### src/rtl/start_pkg.sv
// Shared definitions for the start-table loader: register field positions,
// bus control bits and the loader state encoding.
package start_pkg;

    localparam int START_TBL_LSB   = 0;
    localparam int START_TBL_MSB   = 5;
    localparam int START_MODE_BIT  = 6;
    localparam int START_ARMED_BIT = 7;

    localparam int START_CTRL_SET_TABLE = 0;
    localparam int START_CTRL_SET_ARMED = 1;
    localparam int START_CTRL_SET_MODE  = 2;

    typedef enum logic [1:0] {
        ST_IDLE = 2'd0,
        ST_RD   = 2'd1,
        ST_WR   = 2'd2,
        ST_OUT  = 2'd3
    } start_state_e;

    // Write word that clears only the armed bit: ctrl in [15:8], data in [7:0].
    function automatic logic [15:0] disarm_word();
        logic [7:0] ctrl;
        ctrl = '0;
        ctrl[START_CTRL_SET_ARMED] = 1'b1;
        return {ctrl, 8'h00};
    endfunction

endpackage

### src/rtl/start_loader.sv
// Start-table loader: reads the start-table register, optionally disarms it,
// and hands the decoded selection over tbl_valid/tbl_ready. Macro START_LDR_TIMEOUT_EN adds an ack timeout.
module start_loader
    import start_pkg::*;
#(
    parameter bit          DISARM      = 1'b1,
    parameter int unsigned TIMEOUT_CYC = 255
) (
    input  logic        clk,
    input  logic        rst,
    input  logic        go,
    output logic        m_stb,
    output logic        m_we,
    output logic [15:0] m_dout,
    input  logic [31:0] m_din,
    input  logic        m_ack,
    output logic        tbl_valid,
    input  logic        tbl_ready,
    output logic [5:0]  tbl_no,
    output logic        tbl_mode,
    output logic        tbl_armed,
    output logic        busy,
    output logic        err
);

    // tbl_valid/tbl_ready: a selection transfers on any rising edge where both are 1;
    // once raised, tbl_valid and tbl_* hold until that transfer.
    start_state_e state_q, state_d;
    logic         start_q, start_d;
    logic         stb_q, we_q, valid_q;
    logic [15:0]  dout_q;
    logic [5:0]   tbl_no_q, tbl_no_d;
    logic         tbl_mode_q, tbl_mode_d;
    logic         tbl_armed_q, tbl_armed_d;
    logic         timeout;
    logic         err_set, err_clr;

    always_comb begin
        state_d     = state_q;
        start_d     = start_q;
        tbl_no_d    = tbl_no_q;
        tbl_mode_d  = tbl_mode_q;
        tbl_armed_d = tbl_armed_q;
        err_set     = 1'b0;
        err_clr     = 1'b0;
        case (state_q)
            ST_IDLE: begin
                if (start_q || go) begin
                    state_d = ST_RD;
                    start_d = 1'b0;
                    err_clr = 1'b1;
                end
            end
            ST_RD: begin
                if (m_ack) begin
                    tbl_no_d    = m_din[START_TBL_MSB:START_TBL_LSB];
                    tbl_mode_d  = m_din[START_MODE_BIT];
                    tbl_armed_d = m_din[START_ARMED_BIT];
                    state_d     = (DISARM && m_din[START_ARMED_BIT]) ? ST_WR : ST_OUT;
                end else if (timeout) begin
                    tbl_no_d    = '0;
                    tbl_mode_d  = 1'b0;
                    tbl_armed_d = 1'b0;
                    err_set     = 1'b1;
                    state_d     = ST_OUT;
                end
            end
            ST_WR: begin
                // tbl_* keep the pre-disarm values that were read.
                if (m_ack) begin
                    state_d = ST_OUT;
                end else if (timeout) begin
                    tbl_no_d    = '0;
                    tbl_mode_d  = 1'b0;
                    tbl_armed_d = 1'b0;
                    err_set     = 1'b1;
                    state_d     = ST_OUT;
                end
            end
            ST_OUT: begin
                if (tbl_ready) state_d = ST_IDLE;
            end
            default: state_d = ST_IDLE;
        endcase
    end

    // Bus and handshake outputs are registered from the next state so they never glitch.
    always_ff @(posedge clk) begin
        if (rst) begin
            state_q     <= ST_IDLE;
            start_q     <= 1'b1;
            stb_q       <= 1'b0;
            we_q        <= 1'b0;
            dout_q      <= '0;
            valid_q     <= 1'b0;
            tbl_no_q    <= '0;
            tbl_mode_q  <= 1'b0;
            tbl_armed_q <= 1'b0;
        end else begin
            state_q     <= state_d;
            start_q     <= start_d;
            stb_q       <= (state_d == ST_RD) || (state_d == ST_WR);
            we_q        <= (state_d == ST_WR);
            dout_q      <= (state_d == ST_WR) ? disarm_word() : 16'h0000;
            valid_q     <= (state_d == ST_OUT);
            tbl_no_q    <= tbl_no_d;
            tbl_mode_q  <= tbl_mode_d;
            tbl_armed_q <= tbl_armed_d;
        end
    end

`ifdef START_LDR_TIMEOUT_EN
    logic [15:0] cnt_q;
    logic        err_q;

    assign timeout = ((state_q == ST_RD) || (state_q == ST_WR)) &&
                     (cnt_q == 16'(TIMEOUT_CYC - 1));

    always_ff @(posedge clk) begin
        if (rst) begin
            cnt_q <= '0;
            err_q <= 1'b0;
        end else begin
            cnt_q <= (state_d != state_q) ? 16'd0 : cnt_q + 16'd1;
            if (err_clr)      err_q <= 1'b0;
            else if (err_set) err_q <= 1'b1;
        end
    end

    assign err = err_q;
`else
    logic unused_cfg;
    assign timeout    = 1'b0;
    assign err        = 1'b0;
    assign unused_cfg = ^{err_set, err_clr, 16'(TIMEOUT_CYC)};
`endif

    logic unused_din;
    assign unused_din = ^m_din[31:8];

    assign m_stb     = stb_q;
    assign m_we      = we_q;
    assign m_dout    = dout_q;
    assign tbl_valid = valid_q;
    assign tbl_no    = tbl_no_q;
    assign tbl_mode  = tbl_mode_q;
    assign tbl_armed = tbl_armed_q;
    assign busy      = (state_q != ST_IDLE);

endmodule

### config.mk
export PLATFORM = asap7
export DESIGN_NAME = start_loader
export DESIGN_NICKNAME = d
export VERILOG_FILES = /design/src/rtl/start_pkg.sv /design/src/rtl/start_loader.sv
export SDC_FILE = /design/constraint.sdc
export NUM_CORES = 1
export LEC_CHECK = 0
export ABC_AREA = 1
export BUFFER_PORTS_ARGS = -buffer_cell BUFx2_ASAP7_75t_R
export CAP_MARGIN = 25
export CORE_ASPECT_RATIO = 0.8
export CORE_MARGIN = 0.75
export CORE_UTILIZATION = 41
export CORNER = BC
export CTS_CLUSTER_DIAMETER = 40
export DETAILED_ROUTE_END_ITERATION = 10
export PLACE_DENSITY = 0.8
export SYNTH_ARGS = -nofsm -noshare
export SYNTH_HDL_FRONTEND = slang
export SYNTH_SLANG_ARGS = --single-unit
### constraint.sdc
# times in ps, capacitances in fF
create_clock -name clk -period 170 [get_ports clk]
set_clock_uncertainty 5 [all_clocks]
set_input_delay 8.5 -clock clk [delete_from_list [all_inputs] [get_ports clk]]
set_output_delay 8.5 -clock clk [all_outputs]
set_load 5 [all_outputs]
==> run summary, run 1 <==
Die width: 7.358 µm. The run gives 0.3627 as the sequential cell area fraction in the yosys report. The vertical die dimension is 6.186 µm. The post-CTS clock slew at the launch and capture registers of the worst setup and hold paths works out to 18 ps.

The clock passes through at most 2 buffers. Entering global routing, the biggest net connects 9 pins. The number of buffers added by the clock tree synthesis step was 3; the leakage dissipation was 7.572 nW. Once the clock tree was built, the setup fixing pass inserted 0 buffers.

Tracing the worst setup path back leads to its startpoint at state_q[1]$_SDFF_PP0_. For this run the aggregate overflow at the end of global routing stands at 0. Type of the most critical hold path: in2reg. Adding up every negative setup slack in the final design gives 0 ps. Port buffer count: 25. The first global-routing pass estimated 299 µm of wire. The run gives 63 µm as the M2 wire length. The flow ran to the end, and the final reports show no timing, DRC or antenna violations. The logs give 0.4723 for the last weighted congestion value of the routability-driven placer and 0 for the number of antenna-violating nets in the routed design. The total track usage is 0.05317, and the time the worst path needs with I/O delays and setup is 152.8 ps. The final-report max-slew violation count is 0, and the routed wirelength normalized by instance count is 0.9598 µm. The class of the most critical setup path is reg2reg. Clock tree synthesis selected as its root buffer the cell BUFx2_ASAP7_75t_R.

The cell count after synthesis is 96, and the floorplan row count is 17. The first detailed-routing pass ran for 2 iterations. Summing all placed instances gives a cell area of 13.19 µm². The finished cells cover 14.84 µm². STA classifies the critical path startpoint as a flop. Leaving out fill and tap cells, the most frequent cell in the layout is BUFx2_ASAP7_75t_R. TritonCTS built the clock tree. Max-cap violations in this run came to 0. For the pin with the worst max-slew slack, the measured transition is 77.29 ps. The die covers 45.52 µm².

The run gives 806 as the number of global-route vias before repair. Clock tree synthesis found a total of 14 sinks. The run gives 187 ps as the data required time of the critical path. 66 I/O pins were placed.

For this block, the via count after detailed routing is 755. The worst register-to-register path begins at state_q[1]$_SDFF_PP0_. The HPWL after detailed placement is 140.9 µm.

The tools report the critical path endpoint category as a flop. Dividing total power by cell area gives a power density of 23330 nW/µm². Setup violations remaining at the end of the flow were counted as 0. The run gives 169 ps as the arrival time of the worst setup path.

The run gives 0.4205 as the initial standard-cell utilization of the core. In this design, the stage delay of the slowest critical-path cell is 58 ps. At the later pin of the worst-skew pair, clock insertion delay measures 30 ps. The worst-case vdd ir drop came out at 0.01243 V.

The worst setup margin was 17.23 ps. The post-detailed-route via-to-cell ratio is 4.339, and the number of gates resized after cts is 0. The run gives 1 as the H-tree depth.

The layout has 161 filler cells. The core region is 26.77 µm². In this run the cell area of the synthesized design comes to 11.26 µm².

Static timing analysis puts the maximum clock frequency at 6546 MHz. Synthesis inferred 14 register bits. The count of warnings emitted by yosys was 1. Setup repair after global routing left no endpoint under its margin. The antenna diode instance count is 0, and the starting DRC count in detailed routing is 18. In the detailed route, the total length drawn on M4 is 19 µm. The routed design has 167 µm of wire. The library cells used most frequently in the layout, excluding fill and tap cells, are BUFx2_ASAP7_75t_R (46), INVx1_ASAP7_75t_R (19), TIELOx1_ASAP7_75t_R (16), DFFHQNx1_ASAP7_75t_R (14). The layout net count was 178. Traced cell by cell, the critical path runs through INVx4, OR3x1, BUFx3, OAI21x1, AOI21x1.

The routed design uses 72 µm of M3 wire. The synthesized netlist contains 18 unique library cells. Final hold analysis gives a worst-case slack of 0.7454 ps.

Timing analysis after detailed placement gives a worst setup slack of 13.66 ps. Proportion of layout cells with a drive suffix above 1: 0.4071. A synthesized cell averages 0.1173 µm². The layout overhead on the synthesized area was 31.86%; the DRC violation count after routing was 0. The run gives 0 as the final hold violation count. The tools report the worst slew slack as a fraction of its limit as 0.7585.

The slowest stage of the critical path belongs to the cell DFFHQNx1_ASAP7_75t_R. The startpoint identified for the worst hold timing path is m_din[7]. The post-route fraction of the period consumed by the critical path came out at 0.8987. The top fanout value on the critical path works out to 8.
-- cells by family after synthesis --
| kind of cell | share of synthesized area |
|---|---|
| buf+inv | 0.2461 |
| compound gates | 0.2565 |
| simple gates | 0.1308 |
| flops | 0.3627 |
| other cells | 0.003886 |
-- cell type report --
class,instances,area [µm²],area share
Inverter,21,0.9769,0.06582
Sequential cell,14,4.082,0.2750
Tie cell,16,0.6998,0.04715
Multi-Input combinational cell,39,4.359,0.2937
Timing Repair Buffer,46,3.397,0.2289
Tap cell,34,0.9914,0.06680
Clock buffer,4,0.3353,0.02259
-- flip-flops by register name (all words and copies together), names as in the netlist --
signal     count
m_stb          1
tbl_armed      1
tbl_mode       1
start_q        1
tbl_valid      1
state_q        2
m_dout         1
tbl_no         6
-- cells in the mapped netlist --
master / count / area share
INVx4_ASAP7_75t_R: 1 / 0.0078
NOR3x1_ASAP7_75t_R: 1 / 0.014
AO21x1_ASAP7_75t_R: 1 / 0.0078
NOR2x1_ASAP7_75t_R: 2 / 0.016
OR3x1_ASAP7_75t_R: 1 / 0.0078
AOI21x1_ASAP7_75t_R: 12 / 0.12
INVx1_ASAP7_75t_R: 19 / 0.074
NAND2x1_ASAP7_75t_R: 5 / 0.039
TIELOx1_ASAP7_75t_R: 1 / 0.0039
BUFx6f_ASAP7_75t_R: 3 / 0.039
NAND2x2_ASAP7_75t_R: 2 / 0.026
OAI21x1_ASAP7_75t_R: 12 / 0.12
NOR2x2_ASAP7_75t_R: 1 / 0.013
BUFx4f_ASAP7_75t_R: 1 / 0.010
DFFHQNx1_ASAP7_75t_R: 14 / 0.36
AND2x2_ASAP7_75t_R: 2 / 0.016
BUFx2_ASAP7_75t_R: 17 / 0.11
INVx2_ASAP7_75t_R: 1 / 0.0052
-- report_power, final --
part	internal, mW	leakage, nW	total (mW)	switching, mW
logic	0.0417	5.10	0.116	0.0747
clock network	0.0379	0.217	0.0771	0.0392
registers	0.141	2.25	0.153	0.0115
-- critical path, delay by kind of cell (launching register included) --
kind | cells | cell delay [ps]
AO/OA/AOI/OAI | 2 | 22
buffers and inverters | 2 | 36
AND/OR/NAND/NOR | 1 | 20
flip-flops | 1 | 58
-- metal layers --
metal  track usage  vias up  share of wire
M1               -      343              -
M2          0.1070      346           0.38
M3          0.1035       47           0.43
M4         0.02408       19           0.11
M5         0.02703        0          0.072
M6               0        0              0
M7               0        -              0
-- worst paths after layout --
kind                            depth (start not counted)                     end  slack [ps]
worst max-delay path                                    5  tbl_armed$_SDFFE_PP0P_          17
worst min-delay path                                    4  tbl_armed$_SDFFE_PP0P_         0.7
worst max register to register                          5  tbl_armed$_SDFFE_PP0P_          17
worst min register to register                          1  tbl_no[1]$_SDFFE_PP0P_          31
-- through the flow --
| step | std cells | utilization | power, mW |
|---|---|---|---|
| CTS | 174 | 0.5545 | 0.3480 |
| global placement | 152 | 0.4929 | 0.2638 |
| global route | 174 | 0.5545 | 0.3583 |
| finish | 174 | 0.5545 | 0.3463 |
| detailed placement | 152 | 0.4929 | 0.2652 |
| floorplan | 111 | - | 0.2541 |
-- timing repair --
item,in CTS,in global routing
hold endpoints to repair,13,0
hold buffers,18,0
endpoints found under the setup margin,0,0
Note: power is estimated with default switching activity, not from simulation.
==> inputs of run 2 (changes only) <==
- CORE_ASPECT_RATIO: 0.8 -> not set
- CORE_UTILIZATION: 41 -> 35
- PLACE_DENSITY: 0.8 -> 0.7
==> run summary, run 2 (same netlist as run 1, synthesis figures left out) <==
The class of the most critical setup path was reg2reg. Setup repair after global routing left no endpoint under its margin. The maximum clock frequency was 6445 MHz; the floorplan row count was 20. In this run the remaining antenna-violating nets after routing total 0.

The proportion of layout cells with a drive suffix above 1 is 0.4113. The post-detailed-route via-to-cell ratio came out at 4.436. The data required time of the critical path is 188 ps, and the instance count on the critical path is 4.

The time the worst path needs with I/O delays and setup is 155.2 ps, and the overall power after layout is 0.3498 mW. The largest individual stage delay along the critical path comes from the cell DFFHQNx1_ASAP7_75t_R. TritonCTS built the clock tree.

Buffers inserted during clock tree synthesis total 3. The first global-routing pass estimated 320 µm of wire. The first detailed-routing pass took 2 iterations.

Part of the power in combinational logic: 0.335. The sequential group share of total power is 0.435. In this design, the largest share of critical-path delay is due to flip-flops. The tools report the layout net count as 179.

The last weighted congestion value of the routability-driven placer is 0.4726, and the final-report max-slew violation count is 0. The final layout contains routed wiring with a total length of 176 µm. The final reports fail on negative hold slack. The H-tree depth was 1; the total congestion overflow was 0. After clock tree synthesis, the clock-pin slew on the worst setup and hold paths is 20 ps. After routing, the total negative slack on setup checks comes to 0 ps. The total track usage was 0.04777.

In the layout the commonest cells are BUFx2_ASAP7_75t_R (47), INVx1_ASAP7_75t_R (19), TIELOx1_ASAP7_75t_R (16), DFFHQNx1_ASAP7_75t_R (14). The logs give 14 for the number of clock sinks and 0 for the DRC violation count after routing. The register with the most flip-flops in the layout has 6 of them. The floorplan step defined a die boundary enclosing 51.41 µm². The signal on the critical path passes through OR3x1, BUFx3, OAI21x1, AOI21x1. The arrival time of the worst setup path is 173 ps, and the count of cells along the worst register-to-register path is 4. The filler cells instantiated in the layout total 171. The worst setup path is launched from a flop. The post-route fraction of the period consumed by the critical path is 0.9128, and the final hold violation count is 1. Once detailed placement completed, the half-perimeter wirelength came to 144 µm. In this run the power density over the cells is 23180 nW/µm².

For the part of the total power dissipated in the clock network, the log shows 0.230. In this run the worst path has a maximum fanout of 12. The clock passes through at most 2 buffers. For the pin with the worst max-slew slack, the measured transition is 78.89 ps.

The leading cell type in the layout, fill and taps excluded is BUFx2_ASAP7_75t_R. Relative to the synthesized area, the layout overhead comes to 34.06%. The run gives 0.3712 as the initial standard-cell utilization of the core. The detailed router finished its first iteration with 2 violations. The standard cell core area was 30.33 µm².

The run gives 895 as the number of global-route vias before repair. After clock tree synthesis, the repair step resized 0 gates. The tool flagged a number of max-cap violations equal to 0. Across the whole layout, storage elements account for 4.082 µm². The port buffer count works out to 25. The flow ran to the end, but the final reports show violations. The final setup violation count was 0; the switching part of the total was 0.3681. Summing over every cut layer, the via total after detailed routing is 803. STA classifies the critical path endpoint as a flop.

The min-delay analysis places its worst path in the category in2reg. The floorplan step set the die width to 7.170 µm. The leakage dissipation was 7.616 nW; the delay contributed by the slowest stage of the critical path was 60 ps. The run gives 0.7535 as the worst slew slack as a fraction of its limit. The clock tree root buffer cell is BUFx2_ASAP7_75t_R. The area of the multi-input gates is 4.359 µm², and the count of boundary I/O pins is 66. The buffer and inverter count on the worst path is 1, and the cell internal power dissipation is 0.2211 mW.

The power spent charging and discharging nets was 0.1288 mW. The later-pin clock latency in the skew report was 31 ps; the vertical die dimension was 7.170 µm. The run gives -0.2719 ps as the worst hold margin. 0 antenna diodes ended up in the layout.

VDD sags by at most 0.01126 V. Dividing the detail-routed wire length by the instance count gives 0.9724 µm. Entering global routing, the biggest net connects 13 pins.

Number of cells on the worst hold path: 4. The reg-to-reg setup timing slack came out at 15 ps.
run 2: changes by cell type in the layout (fill, tap and decap cells not counted):
| cell | previous run | this run |
|---|---|---|
| BUFx2_ASAP7_75t_R | 46 | 47 |
run 2: final cells by class:
cell class              count  share of cell area
repair buffers             47              0.2300
well taps                  40             0.07729
inverters                  21             0.06473
tie cells                  16             0.04638
clock buffers               4             0.02222
flip-flops and latches     14              0.2705
multi-input cells          39              0.2889
run 2: path summary, 6_finish.rpt:
path,start,to
hold reg to reg,tbl_armed$_SDFFE_PP0P_,tbl_armed$_SDFFE_PP0P_
setup / recovery,state_q[0]$_SDFF_PP0_,tbl_armed$_SDFFE_PP0P_
hold / removal,tbl_ready,state_q[1]$_SDFF_PP0_
setup reg to reg,state_q[0]$_SDFF_PP0_,tbl_armed$_SDFFE_PP0P_
run 2: worst register-to-register path: cells and delay by family, from the launching register on:
family	cells	stage delay, ps
DFF	1	60
buffers and inverters	1	28
and+or+nand+nor	1	27
AOI/OAI and AO/OA	2	26
run 2: power by group through the flow:
stage / logic [mW] / registers [mW] / clock network, mW
after floorplan: 0.100 / 0.154 / 0
after global placement: 0.107 / 0.157 / 0
after detailed placement: 0.108 / 0.157 / 0
after CTS: 0.118 / 0.152 / 0.0806
after global routing: 0.123 / 0.153 / 0.0849
final: 0.117 / 0.152 / 0.0805
run 2: metal layers:
metal / wire [µm] / share of wire / GRT usage / up-vias
M3: 84 / 0.48 / 0.1033 / 51
M2: 57 / 0.32 / 0.07946 / 387
M7: 0 / 0 / 0 / -
M1: - / - / - / 345
M6: 0 / 0 / 0 / 0
M5: 12 / 0.068 / 0.01378 / 0
M4: 21 / 0.12 / 0.03664 / 20
run 2: stage by stage:
step	util	cell area [µm²]	setup slack, ps	instances	hold slack [ps]
6_report	0.4976	15.09	14.83	181	-0.2719
5_1_grt	0.4976	15.09	11.22	181	0.9594
4_1_cts	0.4976	15.09	14.94	181	0.5639
3_5_place_dp	0.4409	13.37	13.49	158	19.45
3_3_place_gp	0.4409	13.37	14.24	158	19.36
2_1_floorplan	-	11.91	9.199	111	6.670
run 2: what timing repair did:
| action | in CTS | in global routing |
|---|---|---|
| endpoints found under the hold margin | 13 | 0 |
| hold buffers | 19 | 0 |
| setup buffers | 0 | 0 |
==> inputs of run 3 (changes only) <==
- PLACE_DENSITY: 0.7 -> 0.78
==> run summary, run 3 (same netlist as run 1, synthesis figures left out) <==
The critical path goes through OR3x1, BUFx3, OAI21x1, AOI21x1. For this run, design rule violations remaining after detail routing come to 0. The worst setup path is captured at a flop.

The standard cell core area was 30.33 µm². The final hold violation count was 0; the antenna diode instance count was 0. The post-CTS clock slew at the launch and capture registers of the worst setup and hold paths works out to 19 ps.

The dominant delay contributor by cell family on the critical path was flip-flops. The setup check on the worst reg-to-reg path leaves a slack of 14 ps. The logs give 7.616 nW for the leakage dissipation and 149.4 µm for the post-DP HPWL. For the worst flop-to-flop path, the logic depth is 4. The number of post-CTS setup repair buffers is 0. The tools report the starting DRC count in detailed routing as 5. The number of hold buffers added after cts is 19.

The tools report the clock tree root buffer cell as BUFx2_ASAP7_75t_R. The time the worst path needs with I/O delays and setup is 155.7 ps. Max-cap violations in this run came to 0. The run gives 0.2211 mW as the cell internal power dissipation.

Counting every sink on the clock net gives 14. Routability-driven placement finished with a final weighted congestion of 0.4818. The number of global-route vias before repair came out at 865. The logs give 20 for the floorplan row count and 0.3712 for the initial standard-cell utilization of the core. Tracing the worst setup path back leads to its startpoint at state_q[0]$_SDFF_PP0_. Post-CTS repair changed the size of 0 cells. Start of the worst register-to-register path: state_q[0]$_SDFF_PP0_.

For this design, the slowest cell found on the critical path is DFFHQNx1_ASAP7_75t_R. The top fanout value on the critical path came out at 12. The instance count on the critical path was 4. The run gives 1 as the H-tree depth.

The library cell used most frequently in the layout, excluding fill and tap cells, is BUFx2_ASAP7_75t_R. The run finished with clean final reports. After routing, the total negative slack on setup checks comes to 0 ps. The number of buffers added by the clock tree synthesis step came out at 3. Measured along the y axis, the die boundary spans 7.170 µm. In this run the remaining antenna-violating nets after routing total 0. The switching part of the total works out to 0.3666. The measured slew at the worst slew-check pin was 77.61 ps; the die width was 7.170 µm. The run gives 0.7575 as the worst slew slack as a fraction of its limit. Sequential group share of total power: 0.436. Setup repair after global routing left no endpoint under its margin.

The total power density per cell area works out to 23130 nW/µm². The logs give 0.04962 for the total track usage and 187 ps for the data required time of the critical path. 66 I/O pins were placed.

For the maximum clock frequency, the log shows 6422 MHz. After detailed routing, the total wire length is 185 µm. The flip-flop count of the largest register, all copies and words added is 6.

The clock passes through at most 2 buffers. The worst register-to-register path ends at tbl_mode$_SDFFE_PP0P_. The routed wirelength normalized by instance count is 1.022 µm, and the worst-case vdd ir drop is 0.01070 V. Part of the total power dissipated in the clock network: 0.227.

Setup violations remaining at the end of the flow were counted as 0. The class of the most critical setup path was reg2reg. The buffer and inverter count on the worst path came out at 1. Entering global routing, the biggest net connects 13 pins. The proportion of layout cells with a drive suffix above 1 is 0.4113.

After filler insertion, the fill cell instance count of the layout stands at 165. Once placement finished, the instance area stood at 13.37 µm². Once layout is done, the placed cells without fillers occupy 15.09 µm².

Before antenna repair, the detailed router went through 4 iterations. The part of the power in combinational logic is 0.337, and the port buffer count is 25. The layout overhead on the synthesized area works out to 34.06%. Leaving out fill and tap cells, the most frequent cells in the layout are BUFx2_ASAP7_75t_R (47), INVx1_ASAP7_75t_R (19), TIELOx1_ASAP7_75t_R (16), DFFHQNx1_ASAP7_75t_R (14). On the worst path, the slowest cell contributes a delay of 61 ps.

STA classifies the critical path startpoint as a flop. For the final-report max-slew violation count, the log shows 0. STA puts the critical path data arrival time at 172 ps. Summed over all nets, the switching power comes to 0.1280 mW. The tools report the later-pin clock latency in the skew report as 31 ps. Using the TritonRoute via totals, the vias-per-cell ratio works out to 4.315.

The path class of the tightest hold or removal check is in2reg. Following the worst setup path forward leads to its endpoint at tbl_mode$_SDFFE_PP0P_. The wire length of the first global-routing pass came out at 324 µm.

Post-route fraction of the period consumed by the critical path: 0.9160. The total number of vias is 781. The net count of the finished layout is 179. The die outline area was 51.41 µm²; the total congestion overflow was 0. TritonCTS built the clock tree.
-- run 3: how the worst min path moves through the flow --
stage | startpoint | slack [ps] | end | depth (start not counted)
after floorplan | m_din[7] | 7 | tbl_armed$_SDFFE_PP0P_ | 2
final | tbl_ready | 1 | state_q[1]$_SDFF_PP0_ | 4
after global placement | rst | 19 | m_stb$_SDFF_PP0_ | 2
after global routing | tbl_ready | 0.9 | state_q[1]$_SDFF_PP0_ | 4
after CTS | tbl_ready | 0.5 | state_q[1]$_SDFF_PP0_ | 4
after detailed placement | rst | 20 | m_stb$_SDFF_PP0_ | 2
-- run 3: area by class of cell --
| cell class | instances | area, µm² | share of cell area |
|---|---|---|---|
| Tap cell | 40 | 1.166 | 0.07729 |
| Tie cell | 16 | 0.6998 | 0.04638 |
| Sequential cell | 14 | 4.082 | 0.2705 |
| Timing Repair Buffer | 47 | 3.470 | 0.2300 |
| Clock buffer | 4 | 0.3353 | 0.02222 |
| Inverter | 21 | 0.9769 | 0.06473 |
| Multi-Input combinational cell | 39 | 4.359 | 0.2889 |
-- run 3: per-stage QoR --
stage | util | instances | power, mW | hold WS [ps] | setup WS (ps)
detailed placement | 0.4409 | 158 | 0.2652 | 20.01 | 12.98
global placement | 0.4409 | 158 | 0.2637 | 19.29 | 14.74
floorplan | - | 111 | 0.2541 | 6.670 | 9.199
finish | 0.4976 | 181 | 0.3491 | 1.259 | 14.28
CTS | 0.4976 | 181 | 0.3502 | 0.4733 | 16.19
global route | 0.4976 | 181 | 0.3603 | 0.8894 | 11.24
-- run 3: power by group through the flow --
stage	combinational (mW)	sequential [mW]	clock (mW)
after global routing	0.123	0.153	0.0843
after global placement	0.107	0.157	0
after floorplan	0.100	0.154	0
final	0.118	0.152	0.0792
after CTS	0.118	0.152	0.0800
after detailed placement	0.108	0.157	0
-- run 3: per-layer routing --
| layer | track usage | up-vias | wire length (µm) | part of all wire |
|---|---|---|---|---|
| M1 | - | 345 | - | - |
| M2 | 0.08731 | 364 | 61 | 0.33 |
| M3 | 0.09949 | 51 | 88 | 0.48 |
| M4 | 0.03830 | 21 | 22 | 0.12 |
| M5 | 0.01895 | 0 | 12 | 0.065 |
| M6 | 0 | 0 | 0 | 0 |
| M7 | 0 | - | 0 | 0 |
-- run 3: worst min-delay path: stages --
cell                 delay (ps)
BUFx2_ASAP7_75t_R            12
INVx1_ASAP7_75t_R             6
OAI21x1_ASAP7_75t_R          12
AOI21x1_ASAP7_75t_R          11
